<file path="config.mk">
export PLATFORM = asap7
export DESIGN_NAME = hub75_scan_ctrl
export DESIGN_NICKNAME = d
export VERILOG_FILES = /design/src/rtl/hub75_scan_ctrl_pkg.sv /design/src/rtl/hub75_bank_swap.sv /design/src/rtl/hub75_scan_ctrl.sv
export SDC_FILE = /design/constraint.sdc
export NUM_CORES = 1
export LEC_CHECK = 0
export ABC_AREA = 1
export BUFFER_PORTS_ARGS = -buffer_cell BUFx2_ASAP7_75t_R
export CAP_MARGIN = 20
export CORE_ASPECT_RATIO = 0.7
export CORE_MARGIN = 2
export CORE_UTILIZATION = 61
export CORNER = WC
export CTS_CLUSTER_DIAMETER = 40
export DETAILED_ROUTE_END_ITERATION = 10
export PLACE_DENSITY = 0.93
export RECOVER_POWER = 100
export SYNTH_ARGS = -nofsm -noshare
export SYNTH_HDL_FRONTEND = slang
export SYNTH_SLANG_ARGS = --single-unit
</file>
<file path="constraint.sdc">
# times in ps, capacitances in fF
create_clock -name HUB_clk -period 780 [get_ports HUB_clk]
set_input_delay 117 -clock HUB_clk [delete_from_list [all_inputs] [get_ports HUB_clk]]
set_output_delay 117 -clock HUB_clk [all_outputs]
set_load 0.5 [all_outputs]
</file>
<file path="src/rtl/hub75_scan_ctrl_pkg.sv">
// Shared constants for the HUB75 scan controller.
// Holds the fixed panel geometry, the colour bit positions inside each frame-buffer
// byte and the FSM state encoding used by hub75_scan_ctrl.
package hub75_scan_ctrl_pkg;

    // Panel geometry: 16 row pairs, 64 columns, 8 columns per 64-bit word.
    localparam int unsigned ROWS          = 16;
    localparam int unsigned COLS_PER_WORD = 8;
    localparam int unsigned WORDS_PER_ROW = 8;
    localparam int unsigned COL_BITS      = 8;

    // Colour bit positions inside one column byte; bits 7:6 are unused.
    localparam int unsigned IDX_R1 = 5;
    localparam int unsigned IDX_G1 = 4;
    localparam int unsigned IDX_B1 = 3;
    localparam int unsigned IDX_R2 = 2;
    localparam int unsigned IDX_G2 = 1;
    localparam int unsigned IDX_B2 = 0;

    // FSM state encoding.
    localparam logic [2:0] StIdle    = 3'd0;
    localparam logic [2:0] StFetch   = 3'd1;
    localparam logic [2:0] StWait    = 3'd2;
    localparam logic [2:0] StShift   = 3'd3;
    localparam logic [2:0] StBlank   = 3'd4;
    localparam logic [2:0] StLatch   = 3'd5;
    localparam logic [2:0] StDisplay = 3'd6;

endpackage

</file>
<file path="src/rtl/hub75_bank_swap.sv">
// Double-buffer bank arbiter for the HUB75 scan controller.
// A swap request from the writer is held pending until the next frame end, where the
// display bank toggles and a one-cycle acknowledge is issued.  Requests arriving while
// one is already pending collapse into a single swap.
//   clk_i        clock
//   rst_i        synchronous active-high reset
//   swap_req_i   single-cycle "back bank complete" pulse
//   frame_end_i  high in the cycle the scan wraps from row 15 to row 0
//   disp_bank_o  bank currently being displayed
//   swap_ack_o   single-cycle pulse in the first cycle the new bank is in effect
module hub75_bank_swap #(
    parameter logic ON_RESET_BANK = 1'b0
) (
    input  logic clk_i,
    input  logic rst_i,
    input  logic swap_req_i,
    input  logic frame_end_i,
    output logic disp_bank_o,
    output logic swap_ack_o
);

    logic pend_q, pend_d;
    logic bank_q, bank_d;
    logic ack_q, ack_d;

    always_comb begin
        pend_d = pend_q | swap_req_i;
        bank_d = bank_q;
        ack_d  = 1'b0;
        // A request landing in the frame-end cycle itself is honoured immediately.
        if (frame_end_i && (pend_q || swap_req_i)) begin
            bank_d = ~bank_q;
            ack_d  = 1'b1;
            pend_d = 1'b0;
        end
    end

    always_ff @(posedge clk_i) begin
        if (rst_i) begin
            pend_q <= 1'b0;
            bank_q <= ON_RESET_BANK;
            ack_q  <= 1'b0;
        end else begin
            pend_q <= pend_d;
            bank_q <= bank_d;
            ack_q  <= ack_d;
        end
    end

    assign disp_bank_o = bank_q;
    assign swap_ack_o  = ack_q;

endmodule

</file>
<file path="src/rtl/hub75_scan_ctrl.sv">
// HUB75 LED panel scan controller (16 row pairs x 64 columns, double-buffered).
// Fetches 64-bit words from a frame-buffer BRAM, shifts them out two cycles per column,
// then blanks, latches and lights each row for CFG_on_cycles cycles.
//   HUB_clk / HUB_rst           clock, synchronous active-high reset
//   RD_addr / RD_en / RD_data   frame-buffer read port {bank, row, word}, 1-cycle latency
//   FB_swap_req / FB_swap_ack   writer bank-swap handshake; FB_wr_bank = back bank
//   CFG_on_cycles               row on-time in cycles (0 = never light)
//   HUB_*                       panel colour, shift clock, latch, output enable, row address
module hub75_scan_ctrl
    import hub75_scan_ctrl_pkg::*;
#(
    parameter logic ON_RESET_BANK = 1'b0
) (
    input  logic        HUB_clk,
    input  logic        HUB_rst,
    output logic [7:0]  RD_addr,
    output logic        RD_en,
    input  logic [63:0] RD_data,
    input  logic        FB_swap_req,
    output logic        FB_swap_ack,
    output logic        FB_wr_bank,
    input  logic [7:0]  CFG_on_cycles,
    output logic        HUB_r1,
    output logic        HUB_g1,
    output logic        HUB_b1,
    output logic        HUB_r2,
    output logic        HUB_g2,
    output logic        HUB_b2,
    output logic        HUB_sclk,
    output logic        HUB_lat,
    output logic        HUB_oe_n,
    output logic [3:0]  HUB_row
);

    localparam logic [3:0] LastRow  = 4'(ROWS - 1);
    localparam logic [2:0] LastWord = 3'(WORDS_PER_ROW - 1);
    localparam logic [2:0] LastCol  = 3'(COLS_PER_WORD - 1);

    logic [2:0]  state_q, state_d;
    logic [3:0]  row_q, row_d;
    logic [2:0]  word_q, word_d;
    logic [2:0]  col_q, col_d;
    logic        phase_q, phase_d;
    logic [63:0] shift_q, shift_d;
    logic [7:0]  cnt_q, cnt_d;
    logic [3:0]  hub_row_q, hub_row_d;
    logic        row_adv;
    logic        frame_end;
    logic        disp_bank;
    logic        shifting;

    always_comb begin
        state_d   = state_q;
        row_d     = row_q;
        word_d    = word_q;
        col_d     = col_q;
        phase_d   = phase_q;
        shift_d   = shift_q;
        cnt_d     = cnt_q;
        hub_row_d = hub_row_q;
        row_adv   = 1'b0;
        frame_end = 1'b0;

        case (state_q)
            StIdle: begin
                state_d = StFetch;
                row_d   = '0;
                word_d  = '0;
                col_d   = '0;
                phase_d = 1'b0;
            end
            StFetch: state_d = StWait;
            StWait: begin
                shift_d = RD_data;
                col_d   = '0;
                phase_d = 1'b0;
                state_d = StShift;
            end
            StShift: begin
                if (!phase_q) begin
                    phase_d = 1'b1;
                end else begin
                    phase_d = 1'b0;
                    shift_d = shift_q >> COL_BITS;
                    col_d   = col_q + 3'd1;
                    if (col_q == LastCol) begin
                        if (word_q == LastWord) begin
                            state_d   = StBlank;
                            // Panel row address follows the row whose data is now in the
                            // shift chain, so it changes while outputs are blanked.
                            hub_row_d = row_q;
                        end else begin
                            word_d  = word_q + 3'd1;
                            state_d = StFetch;
                        end
                    end
                end
            end
            StBlank: state_d = StLatch;
            StLatch: begin
                if (CFG_on_cycles == 8'd0) begin
                    row_adv = 1'b1;
                end else begin
                    cnt_d   = CFG_on_cycles;
                    state_d = StDisplay;
                end
            end
            StDisplay: begin
                if (cnt_q <= 8'd1) begin
                    row_adv = 1'b1;
                end else begin
                    cnt_d = cnt_q - 8'd1;
                end
            end
            default: state_d = StIdle;
        endcase

        if (row_adv) begin
            frame_end = (row_q == LastRow);
            row_d     = frame_end ? 4'd0 : row_q + 4'd1;
            word_d    = '0;
            state_d   = StFetch;
        end
    end

    always_ff @(posedge HUB_clk) begin
        if (HUB_rst) begin
            state_q   <= StIdle;
            row_q     <= '0;
            word_q    <= '0;
            col_q     <= '0;
            phase_q   <= 1'b0;
            shift_q   <= '0;
            cnt_q     <= '0;
            hub_row_q <= '0;
        end else begin
            state_q   <= state_d;
            row_q     <= row_d;
            word_q    <= word_d;
            col_q     <= col_d;
            phase_q   <= phase_d;
            shift_q   <= shift_d;
            cnt_q     <= cnt_d;
            hub_row_q <= hub_row_d;
        end
    end

    hub75_bank_swap #(
        .ON_RESET_BANK (ON_RESET_BANK)
    ) u_bank_swap (
        .clk_i       (HUB_clk),
        .rst_i       (HUB_rst),
        .swap_req_i  (FB_swap_req),
        .frame_end_i (frame_end),
        .disp_bank_o (disp_bank),
        .swap_ack_o  (FB_swap_ack)
    );

    assign shifting   = (state_q == StShift);
    assign RD_en      = (state_q == StFetch);
    // Address is forced to zero outside FETCH so idle outputs don't depend on the bank.
    assign RD_addr    = RD_en ? {disp_bank, row_q, word_q} : 8'd0;
    assign FB_wr_bank = ~disp_bank;

    assign HUB_r1   = shifting & shift_q[IDX_R1];
    assign HUB_g1   = shifting & shift_q[IDX_G1];
    assign HUB_b1   = shifting & shift_q[IDX_B1];
    assign HUB_r2   = shifting & shift_q[IDX_R2];
    assign HUB_g2   = shifting & shift_q[IDX_G2];
    assign HUB_b2   = shifting & shift_q[IDX_B2];
    assign HUB_sclk = shifting & phase_q;
    assign HUB_lat  = (state_q == StLatch);
    assign HUB_oe_n = (state_q != StDisplay);
    assign HUB_row  = hub_row_q;

    // Bits 7:6 of the column byte carry no colour.
    logic unused_shift;
    assign unused_shift = ^shift_q[7:6];

endmodule

</file>
### Word level (Yosys, flattened, before mapping)

Cells that the tools add are included.

* input port bits: 75
* flip-flop bits (word level): 93
* output and inout bits: 24
* logic and storage cells: 93

* add/subtract/negate cells: 4
* equal/unequal tests: 19
* $lt $le $gt $ge: 1
* bitwise operators: 10
* mux-type cells: 28
* reduce and logical (&&, ||, !) cells: 19

Operators with widths (count)
* one-hot mux 64 bit (2 select lines): 1
* 2-to-1 mux 64 bit: 1
* 2-to-1 mux 3 bit: 8
* 2-to-1 mux 8 bit: 3
* one-hot mux 3 bit (7 select lines): 1
* one-hot mux 8 bit (2 select lines): 1
* AND reduction 4 bit: 4
* equality test 3 bit (second input constant): 5
* 2-to-1 mux 4 bit: 3
* one-hot mux 3 bit (2 select lines): 2
* inequality test 2 bit (second input constant): 5
* nonzero test 2 bit: 5
* inequality test 3 bit (second input constant): 3
* less-or-equal comparator 8 x 1 -> 1 bit (second input constant): 1
* zero test 8 bit: 1
* subtractor 8 x 1 -> 8 bit (second input constant): 1
* AND 1 bit: 7
* adder 3 x 1 -> 3 bit (second input constant): 2
* equality test 3 x 2 -> 1 bit (second input constant): 2
* 2-to-1 mux 1 bit: 6
* OR reduction 2 bit: 3
* adder 4 x 1 -> 4 bit (second input constant): 1
* equality test 4 bit (second input constant): 1
* one-hot mux 1 bit (2 select lines): 2
* 10 further kinds: 12

### Depth between registers and ports, before layout

Gate-level depths: netlist (run 1).

* word-level depth: 6
* gate-level depth with buffers: 10
* depth with buffers taken out: 9

### Hierarchy

From an unflattened synthesis (run 1), not the netlist that was laid out.

* cells, all modules: 515
* area, all modules: 63.321 um2

Modules (own cells, without submodules)
* hub75_scan_ctrl: area each 61.280 um2, seq. area each 21.578 um2, cells each 498, instances 1
* hub75_bank_swap: area each 2.041 um2, seq. area each 0.875 um2, cells each 17, instances 1

### Worst setup path before layout (run 1)

Ideal clock, no wire load.

* path type: register -> output
* start point: register state_q[0]
* end point: output port HUB_b1
* stages on the path, launching flop included: 7
* required time: 663.0 ps
* path slack: 358.1 ps
* arrival time: 304.9 ps
* buffers on the path: 2
* cell sequence: DFFHQNx1 -> INVx2 -> AND3x1 -> BUFx6f -> INVx3 -> BUFx2 -> NOR2x1

* longest elaborated chain between the ends: 2

Ends and longest elaborated chain
* from (decl): RTL line hub75_scan_ctrl.sv:39 `logic [2:0] state_q, state_d;`
* from (signal assigned): RTL line hub75_scan_ctrl.sv:128 `state_q <= StIdle;`
* from (signal assigned): RTL line hub75_scan_ctrl.sv:137 `state_q <= state_d;`
* equality test 3 x 2 -> 1 bit: RTL line hub75_scan_ctrl.sv:159 `assign shifting = (state_q == StShift);`
* AND 1 bit: RTL line hub75_scan_ctrl.sv:167 `assign HUB_b1 = shifting & shift_q[IDX_B1];`
* to (decl): RTL line hub75_scan_ctrl.sv:25 `output logic HUB_b1,`

Every way passes these cells.

### Final worst setup path (run 1)

* start point: register state_q[1]
* end point: register shift_q[56]

* longest elaborated chain between the ends: 3
* elaborated cells between the ends (all ways): 6
* those cells by class: eq/ne: 3; mux: 1; reduce/logical: 2

Ends and longest elaborated chain
* equality test 3 x 2 -> 1 bit: RTL line hub75_scan_ctrl.sv:64 `case (state_q)`
* inequality test 2 bit (no source line) or nonzero test 2 bit (tied branches)
* AND reduction 2 bit (no source line)
* to (signal assigned): RTL line hub75_scan_ctrl.sv:142 `shift_q <= shift_d;`
* to (decl): RTL line hub75_scan_ctrl.sv:44 `logic [63:0] shift_q, shift_d;`

Parallel ways exist; a longest one is shown, timed or not.
A chain may end at the register's enable or synchronous reset.

==> impl_metrics.tcl, run 1 <==
set metrics [dict create \
    p_total_uw 220 \
    pwr-share-seq_pct 48.3 \
    cp-start-kind "flop" \
    die_x_um 16.3 \
    wl_m2_um 495 \
    fillers 542 \
    hpwl_um 967 \
    crit_fanout 48 \
    drt_iter0_drc 130 \
    drc_errors 0 \
    clk_pin_slew_ps 40 \
    p_switching_uw 63.9 \
    syn_avg_cell_area_um2 0.124 \
    cts_htree_levels 3 \
    numCtsBuffers 9 \
    critPathCaptureType "flop" \
    cts_root_buf "BUFx4" \
    wl_per_cell_um 1.98 \
    internal_power_uw 155 \
    switching_share_pct 29.1 \
    top_layer "M5" \
    cts.hold.buffers_added 0 \
    cts_resized 0 \
    ir_drop_v 0.00106 \
    clk_latency_ps 94 \
    grtUsageTotal_pct 7.76 \
    drv_slew 92 \
    hold_viol_final 0 \
    m3_length_um 585 \
    pin_count 99 \
    finalSetupViolCount 0 \
    core_area_um2 102 \
    synth_cells 520 \
    drtPass1Iterations 3 \
    reg2regPathDepth 8 \
    mostFrequentLayoutCell "BUFx2" \
    layout_common_cells "BUFx2, NAND2x1, DFFHQNx1" \
    cap_violations 0 \
    worstPathRequired_ps 872 \
    worstSetupPathType "reg2reg" \
    hp-class "in2reg" \
    gp_congestion 0.557 \
    p_per_area_nw_per_um2 3070 \
    grt-ovfl-total 0 \
    num_antenna_cells 0 \
    floorplan.die_area_um2 205 \
    die_y_um 12.6 \
    nNetsFinal 662 \
    worst_pin_slew_ps 448 \
    cts.sinks 77 \
    start_util_pct 63.0 \
    period_needed_ps 693 \
    hold_depth 3 \
    max_freq_mhz 1440 \
    ys_seq_elements 77 \
    critPathArrivalTime_ps 785 \
    clock-skew-final_ps 6.14 \
    outcome "complete, but fails checks" \
    p_comb_share_pct 19.1 \
    antenna_left 0 \
    grt_max_degree 49 \
    relSlewSlack_pct -40.0 \
    yosysWarnings 1 \
    route.m4.wl_um 146 \
    syn_area_um2 64.4 \
    grt_pass1_wl_um 2100 \
    vias 4533 \
    routed_wl_um 1290 \
    finalCritPeriodShare_pct 88.9 \
    grt_setup_unrepaired "no" \
    clkPwrFrac_pct 32.6 \
    cts_post_setup_buffers_inserted 0 \
    leakage_uw 0.848 \
    syn_nets 595 \
    grt_pass1_vias 4317 \
    clockBufferDepth 2 \
    vias_per_cell 6.93 \
    violations "max-slew violations" \
    area_growth_pct 11.2 \
    rows 31 \
    drive_gt1_share_pct 29.7 \
    finalSetupTns_ps 0 \
    io_buffers 82 \
    seq_area_frac_synth_pct 34.9 \
    synth_cell_types 28 \
    cts_tree "built" \
]
-- power by group through the flow --
| stage | combinational (µW) | sequential [µW] | clock, µW |
|---|---|---|---|
| finish | 42.0 | 106 | 71.6 |
| global route | 44.2 | 106 | 75.5 |
| CTS | 42.0 | 106 | 72.1 |
| detailed placement | 41.8 | 110 | 0 |
| global placement | 41.0 | 110 | 0 |
| floorplan | 37.7 | 109 | 0 |
-- flip-flops by register name, summed over array words and instances, names as in the netlist --
name	cells
cnt_q	8
word_q	3
u_bank_swap.pend_q	1
u_bank_swap.swap_ack_o	1
col_q	3
shift_q	48
phase_q	1
row_q	4
state_q	3
HUB_row	4
u_bank_swap.disp_bank_o	1
-- worst max-delay path, stage by stage, from the launching register on --
cell and delay (ps):
DFFHQNx1 129, INVx4 31, AND3x1 88, NAND2x1 54
NAND2x2 27, BUFx2 199, NOR2x1 67, AO21x1 45
AND2x2 29
-- synth_stat cells --
| cell type | n | area share [%] |
|---|---|---|
| OA21x2 | 49 | 7.8 |
| OR3x1 | 2 | 0.27 |
| NAND3x2 | 1 | 0.45 |
| AO22x1 | 1 | 0.20 |
| AO21x1 | 62 | 8.4 |
| NOR3x1 | 4 | 1.0 |
| AOI211x1 | 3 | 0.82 |
| DFFHQNx1 | 77 | 35 |
| AOI22x1 | 2 | 0.45 |
| OA211x2 | 1 | 0.18 |
| NAND3x1 | 6 | 1.5 |
| INVx2 | 4 | 0.36 |
| AND3x1 | 22 | 3.0 |
| NOR2x1 | 45 | 6.1 |
| AOI21x1 | 60 | 11 |
| OAI21x1 | 11 | 2.0 |
| NOR3x2 | 1 | 0.45 |
| BUFx4f | 4 | 0.72 |
| NAND2x1 | 79 | 11 |
| INVx1 | 36 | 2.4 |
| INVx4 | 1 | 0.14 |
| BUFx2 | 20 | 2.3 |
| BUFx6f | 7 | 1.6 |
| NOR2x2 | 1 | 0.23 |
| INVx3 | 2 | 0.23 |
| XOR2x2 | 1 | 0.25 |
| AND2x2 | 15 | 2.0 |
| NAND2x2 | 3 | 0.68 |
-- metrics by stage --
stage	utilization, %	cell area (µm²)	setup slack, ps	cells	hold WS, ps
floorplan	-	64.4	358	520	82.9
global placement	68.2	69.7	215	638	86.1
detailed placement	68.2	69.7	208	638	86.7
CTS	70.5	72.0	132	654	62.9
global route	70.1	71.6	59.7	654	60.0
finish	70.1	71.6	86.8	654	62.6
-- metal layers --
metal / vias up / GRT usage, %
M1: 1854 / -
M2: 2361 / 17.5
M3: 263 / 14.1
M4: 55 / 3.64
M5: 0 / 2.78
M6: 0 / 0
M7: - / 0
-- layout make-up --
class | instances | area (µm²) | share of cell area (%)
clock buffer | 11 | 1.56 | 2.18
multi-input combinational | 369 | 36.7 | 51.3
clock inverter | 5 | 0.787 | 1.10
inverter | 43 | 1.97 | 2.75
sequential | 77 | 22.5 | 31.3
timing repair buffer | 87 | 6.34 | 8.85
tap | 62 | 1.81 | 2.52
-- final timing paths --
check / slack [ps] / to / startpoint
max: 87 / shift_q[56] / state_q[1]
min: 63 / u_bank_swap.pend_q / FB_swap_req
max reg2reg: 87 / shift_q[56] / state_q[1]
min reg2reg: 86 / u_bank_swap.pend_q / u_bank_swap.pend_q
-- kinds of logic after synthesis --
kind of cell / after synthesis / synth area share [%]
compound gates: 189 / 30.7
simple gates: 179 / 26.4
flops: 77 / 34.9
buf+inv: 74 / 7.74
xor+xnor: 1 / 0.249
(Power assumes the default switching activity.)
==> run 2, diff against run 1 <==
Settings changed: PLACE_DENSITY 0.93 to not set, PLACE_DENSITY_LB_ADDON set to 0.12.
==> run 2 against run 1 <==
  * The flow now finishes without violations
  * Critical path type is now reg2out
  * Sequential share of layout area grew 0.11 points
  * Final cell count is the same
  * Clock skew grew 0.19 ps
  * Cell area shrank 0.35%
  * Maximum frequency grew 0.75%
  * Wire length shrank 3.2%
  * First-iteration DRC count shrank 16%
  * Die area is the same
  * Worst hold slack gained 0.32 ps
  * Total power shrank 2.0%
  * Combinational power is essentially flat
  * Count of clock-buffer cells in the layout grew 4
==> impl_metrics.tcl, run 2 (synthesis gave the netlist of run 1 again) <==
set metrics [dict create \
    num_antenna_cells 0 \
    seq_area_um2 22.5 \
    vias_per_cell 6.85 \
    cts_htree_levels 3 \
    die_y_um 12.6 \
    grt-ovfl-total 0 \
    reg_top3 "shift_q x48, cnt_q x8" \
    ir_drop_v 0.00101 \
    area_growth_pct 10.8 \
    max_freq_mhz 1450 \
    grt_max_degree 45 \
    layout_common_cells "BUFx2, NAND2x1, DFFHQNx1" \
    top_register "shift_q" \
    rows 31 \
    worst_pin_slew_ps 278 \
    finalSetupViolCount 0 \
    floorplan.die_area_um2 205 \
    cts_post_setup_buffers_inserted 0 \
    leakage_uw 0.847 \
    nNetsFinal 662 \
    crit_fanout 38 \
    p_comb_share_pct 19.4 \
    gp_congestion 0.556 \
    largest_register_ffs 48 \
    clockBufferDepth 2 \
    fillers 582 \
    grt_pass1_vias 4299 \
    wl_m2_um 531 \
    worstPathRequired_ps 663 \
    internal_power_uw 157 \
    hpwl_um 931 \
    period_needed_ps 688 \
    antenna_left 0 \
    wl_per_cell_um 1.91 \
    pwr-share-seq_pct 49.3 \
    vias 4481 \
    outcome "finished clean" \
    critPathCaptureType "output pin" \
    drt_iter0_drc 109 \
    finalSetupTns_ps 0 \
    cts_tree "built" \
    cts.hold.buffers_added 0 \
    finalCritPeriodShare_pct 88.2 \
    grtUsageTotal_pct 7.50 \
    dpl_cell_area_um2 69.6 \
    mostFrequentLayoutCell "BUFx2" \
    drtPass1Iterations 3 \
    cts_resized 0 \
    hp-class "in2reg" \
    clkPwrFrac_pct 31.3 \
    hold_viol_final 0 \
    clk_latency_ps 92 \
    p_per_area_nw_per_um2 3020 \
    start_util_pct 63.0 \
    cts.sinks 77 \
    cp-start-kind "flop" \
    routed_wl_um 1250 \
    relSlewSlack_pct 13.2 \
    switching_share_pct 26.8 \
    route.m4.wl_um 131 \
    clk_pin_slew_ps 37 \
    worstSetupPathType "reg2out" \
    grt_pass1_wl_um 2060 \
    drc_errors 0 \
    p_switching_uw 57.7 \
    stdcell_area_um2 71.4 \
    core_area_um2 102 \
    m3_length_um 532 \
    drive_gt1_share_pct 30.1 \
    die_x_um 16.3 \
    numCtsBuffers 9 \
    drv_slew 0 \
    io_buffers 82 \
    multi_input_area_um2 36.8 \
    cts_root_buf "BUFx4" \
    grt_setup_unrepaired "no" \
    clock-skew-final_ps 6.33 \
    pin_count 99 \
    cap_violations 0 \
    critPathArrivalTime_ps 571 \
]
## run 2: cell types whose count changed in the layout (fill, tap and decap cells not counted), moves of 2 or more
cell	delta
INVx5	-2
BUFx10	+3
BUFx3	+2
INVx6	-2
## run 2: layer usage
metal	part of all wire [%]	track usage, %
M4	10	3.66
M7	0	0
M6	0	0
M2	42	17.8
M3	43	13.1
M5	4.4	2.35
## run 2: worst paths after layout
| path | start | endpoint | slack [ps] | depth (start not counted) |
|---|---|---|---|---|
| max | state_q[2] | HUB_r1 | 92 | 4 |
| min | FB_swap_req | u_bank_swap.pend_q | 63 | 3 |
| max reg2reg | state_q[2] | cnt_q[6] | 114 | 6 |
| min reg2reg | u_bank_swap.pend_q | u_bank_swap.pend_q | 87 | 1 |
## run 2: critical path, cell delays in order (launching register included)
cell,delay (ps)
DFFHQNx1,140
AND3x1,89
INVx2,140
NOR2x1,49
BUFx2,42
## run 2: power groups by stage
stage | logic [µW] | clock network (µW) | registers [µW]
2_1_floorplan | 37.7 | 0 | 109
3_3_place_gp | 41.2 | 0 | 110
3_5_place_dp | 41.8 | 0 | 110
4_1_cts | 42.0 | 68.0 | 106
5_1_grt | 43.9 | 71.5 | 106
6_report | 41.7 | 67.4 | 106
## run 2: area by class of cell
type                       count  area share [%]
inverter                      43            2.78
timing repair buffer          87            8.93
clock buffer                  15            2.70
multi-input combinational    369            51.5
clock inverter                 1           0.102
sequential                    77            31.5
tap                           62            2.53
## run 2: per-stage QoR
stage          utilization, %  instances  total power (µW)  setup slack (ps)  hold WS [ps]
6_report                 69.9        654               215              92.0          62.9
5_1_grt                  69.9        654               222              60.5          59.1
4_1_cts                  70.1        654               216               127          61.4
3_5_place_dp             68.2        638               152               165          88.1
3_3_place_gp             68.2        638               151               171          85.6
2_1_floorplan               -        520               147               358          82.9
